## config.mk

```make
export PLATFORM = ihp-sg13g2
export DESIGN_NAME = instruction_fetch_flat
export DESIGN_NICKNAME = d
export VERILOG_FILES = /design/src/rtl/instruction_fetch_pkg.sv /design/src/rtl/instruction_fetch_if.sv /design/src/rtl/instruction_fetch_timeout_counter.sv /design/src/rtl/instruction_fetch.sv /design/src/flat_wrapper.sv
export SDC_FILE = /design/constraint.sdc
export NUM_CORES = 1
export LEC_CHECK = 0
export BUFFER_PORTS_ARGS = -buffer_cell sg13g2_buf_2
export CAP_MARGIN = 25
export CORE_MARGIN = 35
export CORE_UTILIZATION = 59
export CTS_CLUSTER_SIZE = 8
export DETAILED_ROUTE_END_ITERATION = 7
export PLACE_DENSITY = 0.92
export SLEW_MARGIN = 30
export SYNTH_ARGS = -nofsm -noshare
export SYNTH_HDL_FRONTEND = slang
export SYNTH_SLANG_ARGS = --single-unit
```

## constraint.sdc

```tcl
create_clock -name clock -period 2 [get_ports clock]
set_input_delay 0.1 -clock clock [delete_from_list [all_inputs] [get_ports clock]]
set_output_delay 0.1 -clock clock [all_outputs]
set_load 0.02 [all_outputs]
```

## src/rtl/instruction_fetch_pkg.sv

```systemverilog
`default_nettype none
// ============================================================================
// Module      : instruction_fetch_pkg
// Description : Shared widths, defaults and state encoding for the fetch unit.
// Revision    : 1.0 - initial release
// ============================================================================
package instruction_fetch_pkg;

    localparam int                c_XLEN      = 16;
    localparam logic [c_XLEN-1:0] c_NOP_INSTR = 16'h0000;

    typedef enum logic [1:0] {
        ST_BUSY   = 2'd0,
        ST_SQUASH = 2'd1,
        ST_READY  = 2'd2,
        ST_FAULT  = 2'd3
    } fetch_state_t;

endpackage
`default_nettype wire

```

## src/rtl/instruction_fetch_if.sv

```systemverilog
`default_nettype none
// ============================================================================
// Module      : instruction_fetch_if
// Description : Instruction memory req/ack bus between fetch unit and memory.
// Revision    : 1.0 - initial release
// ============================================================================
interface instruction_fetch_if;
    import instruction_fetch_pkg::*;

    logic              imem_req;
    logic [c_XLEN-1:0] imem_addr;
    logic              imem_ack;
    logic [c_XLEN-1:0] imem_rdata;

    modport master (
        output imem_req,
        output imem_addr,
        input  imem_ack,
        input  imem_rdata
    );

    modport slave (
        input  imem_req,
        input  imem_addr,
        output imem_ack,
        output imem_rdata
    );

endinterface
`default_nettype wire

```

## src/rtl/instruction_fetch_timeout_counter.sv

```systemverilog
`default_nettype none
// ============================================================================
// Module      : fetch_timeout_counter
// Description : Counts stalled fetch cycles; flags the cycle that hits TIMEOUT.
// Revision    : 1.0 - initial release
// ============================================================================
module fetch_timeout_counter #(
    parameter int unsigned TIMEOUT = 255
) (
    input  wire logic clock,
    input  wire logic reset,
    input  wire logic i_clear,
    input  wire logic i_enable,
    output logic      o_expired
);

    localparam int unsigned    c_W     = (TIMEOUT > 1) ? $clog2(TIMEOUT) : 1;
    localparam logic [c_W-1:0] c_LIMIT = (TIMEOUT > 0) ? c_W'(TIMEOUT - 1) : '0;

    logic [c_W-1:0] r_count;

    // Expired fires on the stalled cycle whose increment would reach TIMEOUT.
    assign o_expired = (TIMEOUT != 0) && i_enable && (r_count == c_LIMIT);

    always_ff @(posedge clock) begin
        if (reset || i_clear) begin
            r_count <= '0;
        end else if (i_enable && !o_expired) begin
            r_count <= r_count + 1'b1;
        end
    end

endmodule
`default_nettype wire

```

## src/rtl/instruction_fetch.sv

```systemverilog
`default_nettype none
// ============================================================================
// Module      : instruction_fetch
// Description : Program counter, imem req/ack fetch, branch squash and timeout.
// Revision    : 1.0 - initial release
// ============================================================================
module instruction_fetch
    import instruction_fetch_pkg::*;
#(
    parameter logic [c_XLEN-1:0] RESET_PC  = 16'h0000,
    parameter logic [c_XLEN-1:0] NOP_INSTR = c_NOP_INSTR,
    parameter int unsigned       TIMEOUT   = 255
) (
    input  wire logic              clock,
    input  wire logic              reset,
    input  wire logic              program_counter_increment,
    input  wire logic              branch_valid,
    input  wire logic [c_XLEN-1:0] branch_target,
    instruction_fetch_if.master    imem,
    output logic [c_XLEN-1:0]      current_instruction,
    output logic                   instruction_valid,
    output logic [c_XLEN-1:0]      program_counter,
    output logic                   fetch_error
);

    fetch_state_t      r_state;
    logic [c_XLEN-1:0] r_pc;
    logic [c_XLEN-1:0] r_pending;
    logic              r_req;
    logic [c_XLEN-1:0] r_instr;
    logic              r_valid;
    logic              r_error;

    logic w_clear;
    logic w_enable;
    logic w_expired;

    assign imem.imem_req       = r_req;
    assign imem.imem_addr      = r_pc;
    assign current_instruction = r_instr;
    assign instruction_valid   = r_valid;
    assign program_counter     = r_pc;
    assign fetch_error         = r_error;

    // Timer restarts whenever a new fetch (or squash wait) begins.
    always_comb begin
        w_clear  = 1'b0;
        w_enable = 1'b0;
        case (r_state)
            ST_BUSY: begin
                w_clear  = imem.imem_ack || branch_valid;
                w_enable = !imem.imem_ack;
            end
            ST_SQUASH: begin
                w_clear  = imem.imem_ack;
                w_enable = !imem.imem_ack;
            end
            ST_READY: w_clear = 1'b1;
            default:  w_clear = 1'b0;
        endcase
    end

    fetch_timeout_counter #(
        .TIMEOUT (TIMEOUT)
    ) u_timeout (
        .clock     (clock),
        .reset     (reset),
        .i_clear   (w_clear),
        .i_enable  (w_enable),
        .o_expired (w_expired)
    );

    always_ff @(posedge clock) begin
        if (reset) begin
            r_state   <= ST_BUSY;
            r_pc      <= RESET_PC;
            r_pending <= RESET_PC;
            r_req     <= 1'b1;
            r_instr   <= NOP_INSTR;
            r_valid   <= 1'b0;
            r_error   <= 1'b0;
        end else begin
            case (r_state)
                ST_BUSY: begin
                    if (imem.imem_ack && branch_valid) begin
                        r_pc <= branch_target;
                    end else if (imem.imem_ack) begin
                        r_state <= ST_READY;
                        r_req   <= 1'b0;
                        r_instr <= imem.imem_rdata;
                        r_valid <= 1'b1;
                    end else if (w_expired) begin
                        r_state <= ST_FAULT;
                        r_req   <= 1'b0;
                        r_error <= 1'b1;
                    end else if (branch_valid) begin
                        r_state   <= ST_SQUASH;
                        r_pending <= branch_target;
                    end
                end
                ST_SQUASH: begin
                    // The in-flight word belongs to the old path and is dropped.
                    if (imem.imem_ack) begin
                        r_state <= ST_BUSY;
                        r_pc    <= branch_valid ? branch_target : r_pending;
                    end else if (w_expired) begin
                        r_state <= ST_FAULT;
                        r_req   <= 1'b0;
                        r_error <= 1'b1;
                    end else if (branch_valid) begin
                        r_pending <= branch_target;
                    end
                end
                ST_READY: begin
                    if (branch_valid) begin
                        r_state <= ST_BUSY;
                        r_pc    <= branch_target;
                        r_req   <= 1'b1;
                        r_instr <= NOP_INSTR;
                        r_valid <= 1'b0;
                    end else if (program_counter_increment) begin
                        r_state <= ST_BUSY;
                        r_pc    <= r_pc + 1'b1;
                        r_req   <= 1'b1;
                        r_instr <= NOP_INSTR;
                        r_valid <= 1'b0;
                    end
                end
                default: begin
                    r_req   <= 1'b0;
                    r_instr <= NOP_INSTR;
                    r_valid <= 1'b0;
                    r_error <= 1'b1;
                end
            endcase
        end
    end

endmodule
`default_nettype wire

```

## src/flat_wrapper.sv

```systemverilog
// flat-port wrapper written by rule: the top's interface ports become plain ports
module instruction_fetch_flat import instruction_fetch_pkg::*;
#(
    parameter logic [c_XLEN-1:0] RESET_PC  = 16'h0000,
    parameter logic [c_XLEN-1:0] NOP_INSTR = c_NOP_INSTR,
    parameter int unsigned       TIMEOUT   = 255
)
  (clock, reset, program_counter_increment, branch_valid, branch_target, current_instruction, instruction_valid, program_counter, fetch_error, imem_imem_req, imem_imem_addr, imem_imem_ack, imem_imem_rdata);
  instruction_fetch_if imem_i ();
  input  wire logic clock;
  input  wire logic reset;
  input  wire logic program_counter_increment;
  input  wire logic branch_valid;
  input  wire logic [c_XLEN-1:0] branch_target;
  output logic [c_XLEN-1:0] current_instruction;
  output logic instruction_valid;
  output logic [c_XLEN-1:0] program_counter;
  output logic fetch_error;
  output wire logic [$bits(imem_i.imem_req)-1:0] imem_imem_req;
  output wire logic [$bits(imem_i.imem_addr)-1:0] imem_imem_addr;
  input wire logic [$bits(imem_i.imem_ack)-1:0] imem_imem_ack;
  input wire logic [$bits(imem_i.imem_rdata)-1:0] imem_imem_rdata;
  assign imem_imem_req = imem_i.imem_req;
  assign imem_imem_addr = imem_i.imem_addr;
  assign imem_i.imem_ack = imem_imem_ack;
  assign imem_i.imem_rdata = imem_imem_rdata;
  instruction_fetch #(.RESET_PC(RESET_PC), .NOP_INSTR(NOP_INSTR), .TIMEOUT(TIMEOUT)) u_core (.clock(clock), .reset(reset), .program_counter_increment(program_counter_increment), .branch_valid(branch_valid), .branch_target(branch_target), .imem(imem_i), .current_instruction(current_instruction), .instruction_valid(instruction_valid), .program_counter(program_counter), .fetch_error(fetch_error));
endmodule
```

==> results of run 1 <==
==> worst max-delay path, delay by kind of cell (launching register included) <==
kind / cells / cell delay (ns)
buf+inv: 5 / 1.03
simple gates: 3 / 0.36
flops: 1 / 0.21
compound gates: 1 / 0.09
==> through the flow <==
stage / total power [mW] / util / setup slack [ns] / instance area (um^2)
final: 3.25 / 0.835 / 0.199 / 8460
after global routing: 3.34 / 0.835 / 0.140 / 8460
after CTS: 3.20 / 0.835 / 0.298 / 8460
after detailed placement: 2.20 / 0.736 / 0.568 / 7470
after global placement: 2.18 / 0.736 / 0.629 / 7470
after floorplan: 2.04 / - / 0.734 / 6780
==> flip-flops by register name, indices dropped and copies added (netlist names) <==
| name | cells |
|---|---|
| u_core.current_instruction | 16 |
| u_core.imem.imem_addr | 16 |
| u_core.r_pending | 16 |
| u_core.u_timeout.r_count | 8 |
| u_core.r_state | 2 |
| u_core.fetch_error | 1 |
| u_core.imem.imem_req | 1 |
| u_core.instruction_valid | 1 |
==> cells in the final DEF, fill, tap and decap left out, types with 25 or more instances in the layout <==
master / count
buf_2: 89
dfrbpq_1: 61
tiehi: 61
nand2_1: 52
nor2_1: 40
dlygate4sd3_1: 36
a21oi_1: 34
a22oi_1: 31
buf_1: 31
inv_1: 29
a221oi_1: 25
==> power by group through the flow <==
stage	clock, mW	combinational [mW]	sequential [mW]
global placement	0	0.388	1.79
CTS	0.968	0.447	1.78
global route	1.04	0.503	1.79
floorplan	0	0.229	1.81
finish	0.994	0.469	1.78
detailed placement	0	0.401	1.80
==> per-layer routing <==
layer	global-route usage	share of wire	vias to the layer above
Metal5	0	0.0018	-
Metal2	0.220	0.52	1894
Metal4	0.00744	0.090	4
Metal1	-	-	1828
Metal3	0.112	0.39	285
==> worst paths after layout <==
check                                                 startpoint                                          to  slack [ns]  cells past startpoint
worst max-delay path              u_core.r_state[1]$_SDFFE_PP0P_  u_core.current_instruction[4]$_SDFFE_PP0P_        0.20                      9
worst min-delay path                   program_counter_increment              u_core.r_state[1]$_SDFFE_PP0P_        0.06                      3
worst max register to register    u_core.r_state[1]$_SDFFE_PP0P_  u_core.current_instruction[4]$_SDFFE_PP0P_        0.20                      9
worst min register to register  u_core.r_pending[0]$_SDFFE_PP0P_            u_core.r_pending[0]$_SDFFE_PP0P_        0.31                      2
==> layout make-up <==
type	count	area, um^2	area share
clock buffer	17	392	0.0463
timing repair buffer	156	1620	0.191
clock inverter	3	16.3	0.00193
inverter	26	142	0.0167
multi-input combinational	288	2860	0.338
sequential	61	2990	0.353
tie	61	443	0.0523
==> cell families after synthesis <==
kind of cell | after synthesis
simple gates | 149
xor+xnor | 18
other cells | 1
mux | 4
flops | 61
compound gates | 117
buf+inv | 69
==> results by group, run 1 <==
Outcome
  – Outcome: complete, but fails checks
  – Violated checks: fanout limit

CTS
  – Post_cts resized: 0
  – Clock Pin Slew Worst Setup and Hold Paths: 0.04 ns
  – TritonCTS buffer count: 17
  – H-tree depth: 4
  – Clock buffer depth: 2
  – TritonCTS Sinks: 61
  – Worst-Skew Late Latency: 0.34 ns
  – Clk root buf: buf_4
  – CTS tree: done
  – Hold-fix buffers at CTS: 36
  – Setup bufs post-CTS: 0

Timing
  – Fin Hold WS: 0.0621 ns
  – Final period demand of the worst path: 1.80 ns
  – Max-fanout violation count: 1
  – Final setup viols: 0
  – Max Slew Vio Count: 0
  – Final hold viol count: 0
  – Final Cycle Share: 0.901
  – Worst slew margin: 0.819
  – Fin Setup TNS: 0 ns
  – Slew @ Worst Pin: 0.454 ns
  – Unrepaired setup endpoints after global routing: false
  – Fmax: 555 MHz
  – Clock Skews: 0.00738 ns

Worst setup path
  – Crit-path slowest cell: dlygate4sd3_1
  – Crit path max fanout: 8
  – Worst EP required: 2.22 ns
  – Startpoint Class: register
  – Slowest cell delay on critical path: 0.39 ns
  – CP Capture Type: register
  – CP most frequent cell: buf_1
  – Worst path cell trace: buf_1, buf_1, inv_1, nor3_1, or2_1, buf_1, a22oi_1, nor2_1, dlygate4sd3_1
  – CP arrival: 2.02 ns
  – Crit Path Class: reg2reg

Finish
  – Fillers: 354
  – Final #Nets: 648
  – Final Non-Filler Cells: 612
  – Area grow syn2layout: 33.4%
  – Share of cells above drive strength 1: 0.178
  – Diode count: 0

Yosys
  – Compound-Gate Fraction of Synth Area: 0.201
  – Most frequent cell after synthesis: dfrbpq_1
  – Yosys cell types: 29
  – Warnings, synthesis: 1
  – XOR/XNOR Fraction of Synth Area: 0.0412
  – Top cell type's share of synthesized area: 0.471
  – Sequential share of the synthesized area: 0.471
  – Synth Area per Inst: 15.1 um^2
  – Synth Register Bits: 61
  – Synth area leader: dfrbpq_1
  – Largest family of logic cells by synthesized area: compound AO/OA/AOI/OAI gates
  – Prevailing post-synth register cell: dfrbpq_1
  – Simple-gate share of the synthesized area: 0.198
  – Post-Syn Area: 6340 um^2
  – Gate Count Post-Synth: 419
  – Commonest cells in the synthesized netlist: dfrbpq_1, nand2_1, nor2_1
  – Post-synthesis mux area share: 0.0114
  – Largest cells by area after synthesis: dfrbpq_1, nand2_1, a221oi_1, a22oi_1, a21oi_1

Pwr
  – PD cells: 384 nW/um^2
  – Flop pwr share: 0.549
  – Switching Share: 0.221
  – Max IR drop VDD: 4.54 mV
  – Combinational power share: 0.145
  – Psw: 0.717 mW
  – Internal power: 2.53 mW
  – Clock power frac: 0.306
  – Lkg Pwr: 173 nW

Route
  – DR WL Metal4: 1690 um
  – Via density: 6.55
  – Initial drt markers: 431
  – Final WL: 18,700 um
  – Detailed-route via count: 4,011
  – Metal3 WL: 7210 um
  – DRC viols: 0
  – Post-DR wirelength/cell: 30.5 um
  – Antenna-violating nets left: 0
  – DR pass1 iterations: 5
  – WL Metal2: 9750 um

Global route
  – Initial antenna violation count: 0
  – First-pass GRT wire length: 27,900 um
  – Overall Global Routing Usage: 0.0817
  – Gr ovfl total: 0
  – Number of global-route vias before repair: 3,810
  – Pin count of the biggest net entering global routing: 17

Placement
  – DP Wirelength: 12,500 um
  – Dpl cells: 556
  – IO buf count: 87
  – Final RePlAce weighted congestion: 0.548

Flow run
  – Max-Cap Viols: 0

Hold path
  – HP Class: in2reg

Floorplanning
  – Num ports: 88
  – Width of the die: 174 um
  – # Taps: 0
  – Die area: 30,200 um^2
  – Initial Util: 0.626
  – Die span in y: 174 um
  – Rows: 26
  – CORE AREA: 10,100 um^2
Note: power is estimated with default switching activity, not from simulation.
==> inputs of run 2 (changes only) <==
Settings changed: CORE_MARGIN 35 to default.
==> run 2 against run 1 <==
Net effect: the run still ends with fanout limit unresolved; die area shrank 36%; critical path depth shrank 2; sequential power is essentially flat; hold slack lost 0.054 ns; first-iteration DRC count grew 0.23%; total power shrank 1.2%; flip-flop and latch count is the same; combinational power shrank 3%.
==> results by group, run 2 (same netlist as run 1, synthesis figures left out) <==
Placement
  – Dpl cell area: 7460 um^2
  – IO buf count: 87
  – Final RePlAce weighted congestion: 0.515
  – DP Wirelength: 10,600 um
  – Pre-CTS setup slack: 0.466 ns

Outcome
  – Violated checks: fanout limit
  – Outcome: complete, but fails checks

Route
  – DRC viols: 0
  – Antenna-violating nets left: 0
  – Via density: 6.60
  – Initial drt markers: 432
  – DR WL Metal4: 1790 um
  – DR pass1 iterations: 5
  – Post-DR wirelength/cell: 27.5 um
  – Detailed-route via count: 4,014
  – Metal3 WL: 6350 um
  – WL Metal2: 8470 um
  – Final WL: 16,700 um

Pwr
  – Lkg Pwr: 200 nW
  – PD cells: 382 nW/um^2
  – Max IR drop VDD: 2.75 mV
  – Overall power: 3.21 mW

Floorplanning
  – Die area: 19,200 um^2
  – CORE AREA: 10,500 um^2
  – Num ports: 88
  – Initial Util: 0.602
  – Rows: 27
  – Width of the die: 139 um
  – # Taps: 0
  – Die span in y: 139 um

Finish
  – Area grow syn2layout: 32.3%
  – Fillers: 392
  – Most frequent cells in the layout: buf_2, dfrbpq_1, tiehi, nand2_1, nor2_1
  – Fin area: 8400 um^2
  – Leading cell type in the layout, fill and taps excluded: buf_2
  – Final #Nets: 644
  – Diode count: 0
  – Share of cells above drive strength 1: 0.176

Hold path
  – Worst Hold Launch: imem_imem_rdata[2]
  – Hold EP: u_core.current_instruction[2]$_SDFFE_PP0P_
  – HP Class: in2reg
  – Hold path cells: 3

CTS
  – TritonCTS buffer count: 17
  – Setup bufs post-CTS: 0
  – H-tree depth: 4
  – TritonCTS Sinks: 61
  – CTS tree: done
  – Post_cts resized: 0
  – Clock buffer depth: 2
  – Clk root buf: buf_4
  – Worst-Skew Late Latency: 0.33 ns
  – Clock Pin Slew Worst Setup and Hold Paths: 0.03 ns

Worst setup path
  – Crit path max fanout: 8
  – Startpoint Class: register
  – R2r setup slk: 0.35 ns
  – Path depth of the worst reg2reg path: 7
  – CP Capture Type: register
  – RR Startpoint: u_core.r_state[0]$_SDFFE_PP0P_
  – Worst EP required: 2.18 ns
  – R2R Path End: u_core.imem.imem_addr[9]$_SDFFE_PP0P_
  – CP arrival: 1.83 ns
  – Crit Path Class: reg2reg

Timing
  – Max Slew Vio Count: 0
  – Worst slew margin: 0.826
  – Setup ws final: 0.351 ns
  – Clock Skews: 0.00640 ns
  – Fin Setup TNS: 0 ns
  – Max-fanout violation count: 1
  – Final period demand of the worst path: 1.65 ns
  – Fmax: 607 MHz
  – Final Cycle Share: 0.824
  – Unrepaired setup endpoints after global routing: false
  – Final setup viols: 0
  – Final hold viol count: 0
  – Slew @ Worst Pin: 0.437 ns

Global route
  – First-pass GRT wire length: 25,800 um
  – Gr ovfl total: 0
  – Number of global-route vias before repair: 3,659
  – Pin count of the biggest net entering global routing: 17
  – Overall Global Routing Usage: 0.120
  – Initial antenna violation count: 0

Flow run
  – Max-Cap Viols: 0
## run 2: cell count changes in the layout (fill, tap and decap cells not counted), sizes merged
| cell | change |
|---|---|
| dlygate4sd3 | -4 |
## run 2: per-layer routing
| metal | GRT usage | part of all wire | vias to the layer above |
|---|---|---|---|
| Metal4 | 0.00754 | 0.11 | 20 |
| Metal3 | 0.159 | 0.38 | 318 |
| Metal1 | - | - | 1831 |
| Metal5 | 0 | 0.0079 | - |
| Metal2 | 0.338 | 0.51 | 1845 |
## run 2: critical path: stages (launching register included)
cell	delay (ns)
dfrbpq_1	0.22
buf_1	0.13
nor2b_1	0.23
a22oi_1	0.20
buf_1	0.18
buf_1	0.17
buf_1	0.16
a221oi_1	0.20
## run 2: where the power goes
part | internal [mW] | total (mW) | switching (mW)
registers | 1.74 | 1.78 | 0.0472
logic | 0.181 | 0.455 | 0.274
clock network | 0.606 | 0.970 | 0.364
## run 2: through the flow
step / utilization / std cells / hold slack [ns]
2_1_floorplan: - / 479 / 0.191
3_3_place_gp: 0.709 / 556 / 0.269
3_5_place_dp: 0.709 / 556 / 0.272
4_1_cts: 0.797 / 608 / 0.0125
5_1_grt: 0.797 / 608 / 0.00753
6_report: 0.797 / 608 / 0.00820
## run 2: cell type report
type | count | area, um^2 | share of cell area
inverter | 26 | 142 | 0.0169
multi-input combinational | 288 | 2860 | 0.341
sequential | 61 | 2990 | 0.356
clock inverter | 3 | 16.3 | 0.00195
timing repair buffer | 152 | 1550 | 0.185
tie | 61 | 443 | 0.0527
clock buffer | 17 | 392 | 0.0467
## run 2: worst max-delay path by stage
stage                                               start                                endpoint  slack [ns]  cells after the start
detailed placement         u_core.r_state[0]$_SDFFE_PP0P_   u_core.imem.imem_addr[9]$_SDFFE_PP0P_        0.47                      7
CTS                        u_core.r_state[0]$_SDFFE_PP0P_   u_core.imem.imem_addr[9]$_SDFFE_PP0P_        0.45                      7
floorplan           u_core.imem.imem_addr[0]$_SDFFE_PP0P_  u_core.imem.imem_addr[15]$_SDFFE_PP0P_        0.73                      5
global placement           u_core.r_state[0]$_SDFFE_PP0P_   u_core.imem.imem_addr[8]$_SDFFE_PP0P_        0.59                      7
global route               u_core.r_state[0]$_SDFFE_PP0P_   u_core.imem.imem_addr[9]$_SDFFE_PP0P_        0.23                      7
finish                     u_core.r_state[0]$_SDFFE_PP0P_   u_core.imem.imem_addr[9]$_SDFFE_PP0P_        0.35                      7
## run 2: repair_timing
action                                  4_1_cts  5_1_grt
hold endpoints to repair                     31        0
endpoints found under the setup margin        0        0
hold buffers                                 32        0
==> inputs of run 3 (changes only) <==
Settings changed: CORE_UTILIZATION 59 to 50, PLACE_DENSITY 0.92 to 0.83.
Clock period 2 ns to 1.38 ns, I/O delays scaled along.
==> run 3 against run 2 <==
Net effect: flip-flop and latch count unchanged; cell area rose by 2.0%; the run still ends with fanout limit unresolved; largest power group unchanged; non-clock buffer count rose by 15; critical path type unchanged; die area is 13% higher; sequential power grew 45%; via count shrank 6.3%; combinational power grew 45%; critical path depth unchanged.
==> results by group, run 3 (same netlist as run 1, synthesis figures left out) <==
Pwr
  – Lkg Pwr: 292 nW
  – Max IR drop VDD: 6.33 mV
  – Psw: 0.965 mW
  – Flop pwr share: 0.556
  – Internal power: 3.67 mW
  – Clock power frac: 0.302
  – Combinational power share: 0.142
  – PD cells: 542 nW/um^2
  – Switching Share: 0.208

CTS
  – Worst-Skew Late Latency: 0.33 ns
  – Clock buffer depth: 2
  – CTS tree: done
  – TritonCTS buffer count: 17
  – Clk root buf: buf_4
  – H-tree depth: 4
  – TritonCTS Sinks: 61
  – Clock Pin Slew Worst Setup and Hold Paths: 0.03 ns

Route
  – DR pass1 iterations: 4
  – DRC viols: 0
  – Antenna-violating nets left: 0
  – Post-DR wirelength/cell: 24.1 um
  – Final WL: 15,000 um
  – WL Metal2: 8270 um
  – DR WL Metal4: 720 um
  – Initial drt markers: 280
  – Via density: 6.04
  – Metal3 WL: 6040 um
  – Detailed-route via count: 3,760

Floorplanning
  – Initial Util: 0.515
  – Die span in y: 148 um
  – Width of the die: 148 um
  – CORE AREA: 12,300 um^2
  – # Taps: 0
  – Num ports: 88
  – Rows: 29
  – Die area: 21,800 um^2

Timing
  – Final setup viols: 0
  – Final period demand of the worst path: 1.25 ns
  – Fmax: 801 MHz
  – Worst slew margin: 0.877
  – Max-fanout violation count: 1
  – Fin Setup TNS: 0 ns
  – Clock Skews: 0.00363 ns
  – Slew @ Worst Pin: 0.309 ns
  – Final hold viol count: 0
  – Max Slew Vio Count: 0
  – Setup ws final: 0.132 ns
  – Final Cycle Share: 0.904
  – Unrepaired setup endpoints after global routing: false

Worst setup path
  – WP buf/inv: 2
  – Path depth of the worst reg2reg path: 7
  – R2r setup slk: 0.13 ns
  – CP arrival: 1.44 ns
  – Startpoint Class: register
  – R2R Path End: u_core.r_pending[6]$_SDFFE_PP0P_
  – Crit Path Class: reg2reg
  – CP Capture Type: register
  – Crit-path slowest cell: nor4_2
  – RR Startpoint: u_core.u_timeout.r_count[2]$_SDFFE_PP0P_
  – CP most frequent cell: nor4_2
  – Worst path cell trace: nand4_1, nor4_2, buf_1, nor4_2, buf_2, nand2_1, a21oi_1
  – Crit path max fanout: 8
  – Critical path depth: 7
  – Largest delay share family, worst path: simple AND/OR/NAND/NOR gates
  – Slowest cell delay on critical path: 0.27 ns
  – Worst EP required: 1.58 ns

Global route
  – Gr ovfl total: 0
  – First-pass GRT wire length: 24,100 um
  – Initial antenna violation count: 0
  – Pin count of the biggest net entering global routing: 17
  – Number of global-route vias before repair: 3,715
  – Overall Global Routing Usage: 0.0971

Outcome
  – Violated checks: fanout limit
  – Outcome: complete, but fails checks

Finish
  – Final Util: 0.695
  – Diode count: 0
  – Area grow syn2layout: 34.9%
  – Share of cells above drive strength 1: 0.183
  – Area of the multi-input gates: 2870 um^2
  – Fillers: 581
  – FF/Latch Area: 2990 um^2
  – Most frequent cells in the layout: buf_2, dfrbpq_1, tiehi, nand2_1
  – Leading cell type in the layout, fill and taps excluded: buf_2
  – Final #Nets: 659

Placement
  – Pre-CTS setup slack: 0.124 ns
  – DP Wirelength: 10,900 um
  – IO buf count: 87
  – Final RePlAce weighted congestion: 0.469

Flow run
  – Max-Cap Viols: 0

Hold path
  – Hold EP: u_core.imem.imem_addr[0]$_SDFFE_PP0P_
  – HP Class: in2reg
  – Worst Hold Launch: branch_valid
  – Hold path cells: 3
## run 3: changes by cell type in the layout (fill, tap and decap cells not counted), sizes merged
cell	previous run	this run
buf	137	150
dlygate4sd3	32	34
## run 3: worst min-delay path, stage by stage
cell and delay (ns):
buf_2 0.09, a21oi_1 0.08, a221oi_1 0.07
## run 3: metal layers
layer | part of all wire | global-route usage
Metal5 | 0.0011 | 0
Metal4 | 0.048 | 0.000634
Metal3 | 0.40 | 0.139
Metal2 | 0.55 | 0.264
## run 3: final cells by class
cell class                 count  share of cell area
tie                           61              0.0517
clock inverter                 3             0.00191
inverter                      26              0.0165
clock buffer                  17              0.0458
sequential                    61               0.349
multi-input combinational    288               0.335
timing repair buffer         167               0.200
## run 3: timing repair
| item | CTS | global route |
|---|---|---|
| setup buffers | 0 | 1 |
| hold buffers | 34 | 0 |
| hold endpoints to repair | 34 | 0 |
| setup endpoints to repair | 0 | 2 |
| gates resized for setup | 0 | 1 |
## run 3: how the worst max path moves through the flow
stage                                                   to  slack [ns]                                startpoint
floorplan           u_core.imem.imem_addr[15]$_SDFFE_PP0P_        0.11     u_core.imem.imem_addr[0]$_SDFFE_PP0P_
global placement     u_core.imem.imem_addr[7]$_SDFFE_PP0P_        0.19            u_core.r_state[0]$_SDFFE_PP0P_
detailed placement  u_core.imem.imem_addr[15]$_SDFFE_PP0P_        0.12     u_core.imem.imem_addr[6]$_SDFFE_PP0P_
CTS                 u_core.imem.imem_addr[15]$_SDFFE_PP0P_        0.10     u_core.imem.imem_addr[6]$_SDFFE_PP0P_
global route         u_core.imem.imem_addr[7]$_SDFFE_PP0P_        0.01            u_core.r_state[0]$_SDFFE_PP0P_
finish                    u_core.r_pending[6]$_SDFFE_PP0P_        0.13  u_core.u_timeout.r_count[2]$_SDFFE_PP0P_
## run 3: through the flow
| stage | instances | hold slack, ns | area, um^2 | total power [mW] |
|---|---|---|---|---|
| 2_1_floorplan | 479 | 0.160 | 6780 | 2.96 |
| 5_1_grt | 623 | 0.0214 | 8560 | 4.82 |
| 4_1_cts | 622 | 0.00839 | 8540 | 4.64 |
| 6_report | 623 | 0.0194 | 8560 | 4.64 |
| 3_3_place_gp | 568 | 0.255 | 7580 | 3.17 |
| 3_5_place_dp | 568 | 0.265 | 7580 | 3.18 |
## run 3: power by group through the flow
stage | sequential, mW | combinational, mW | clock (mW)
CTS | 2.58 | 0.646 | 1.42
global route | 2.59 | 0.720 | 1.51
finish | 2.58 | 0.658 | 1.40
global placement | 2.59 | 0.571 | 0
floorplan | 2.63 | 0.332 | 0
detailed placement | 2.60 | 0.581 | 0
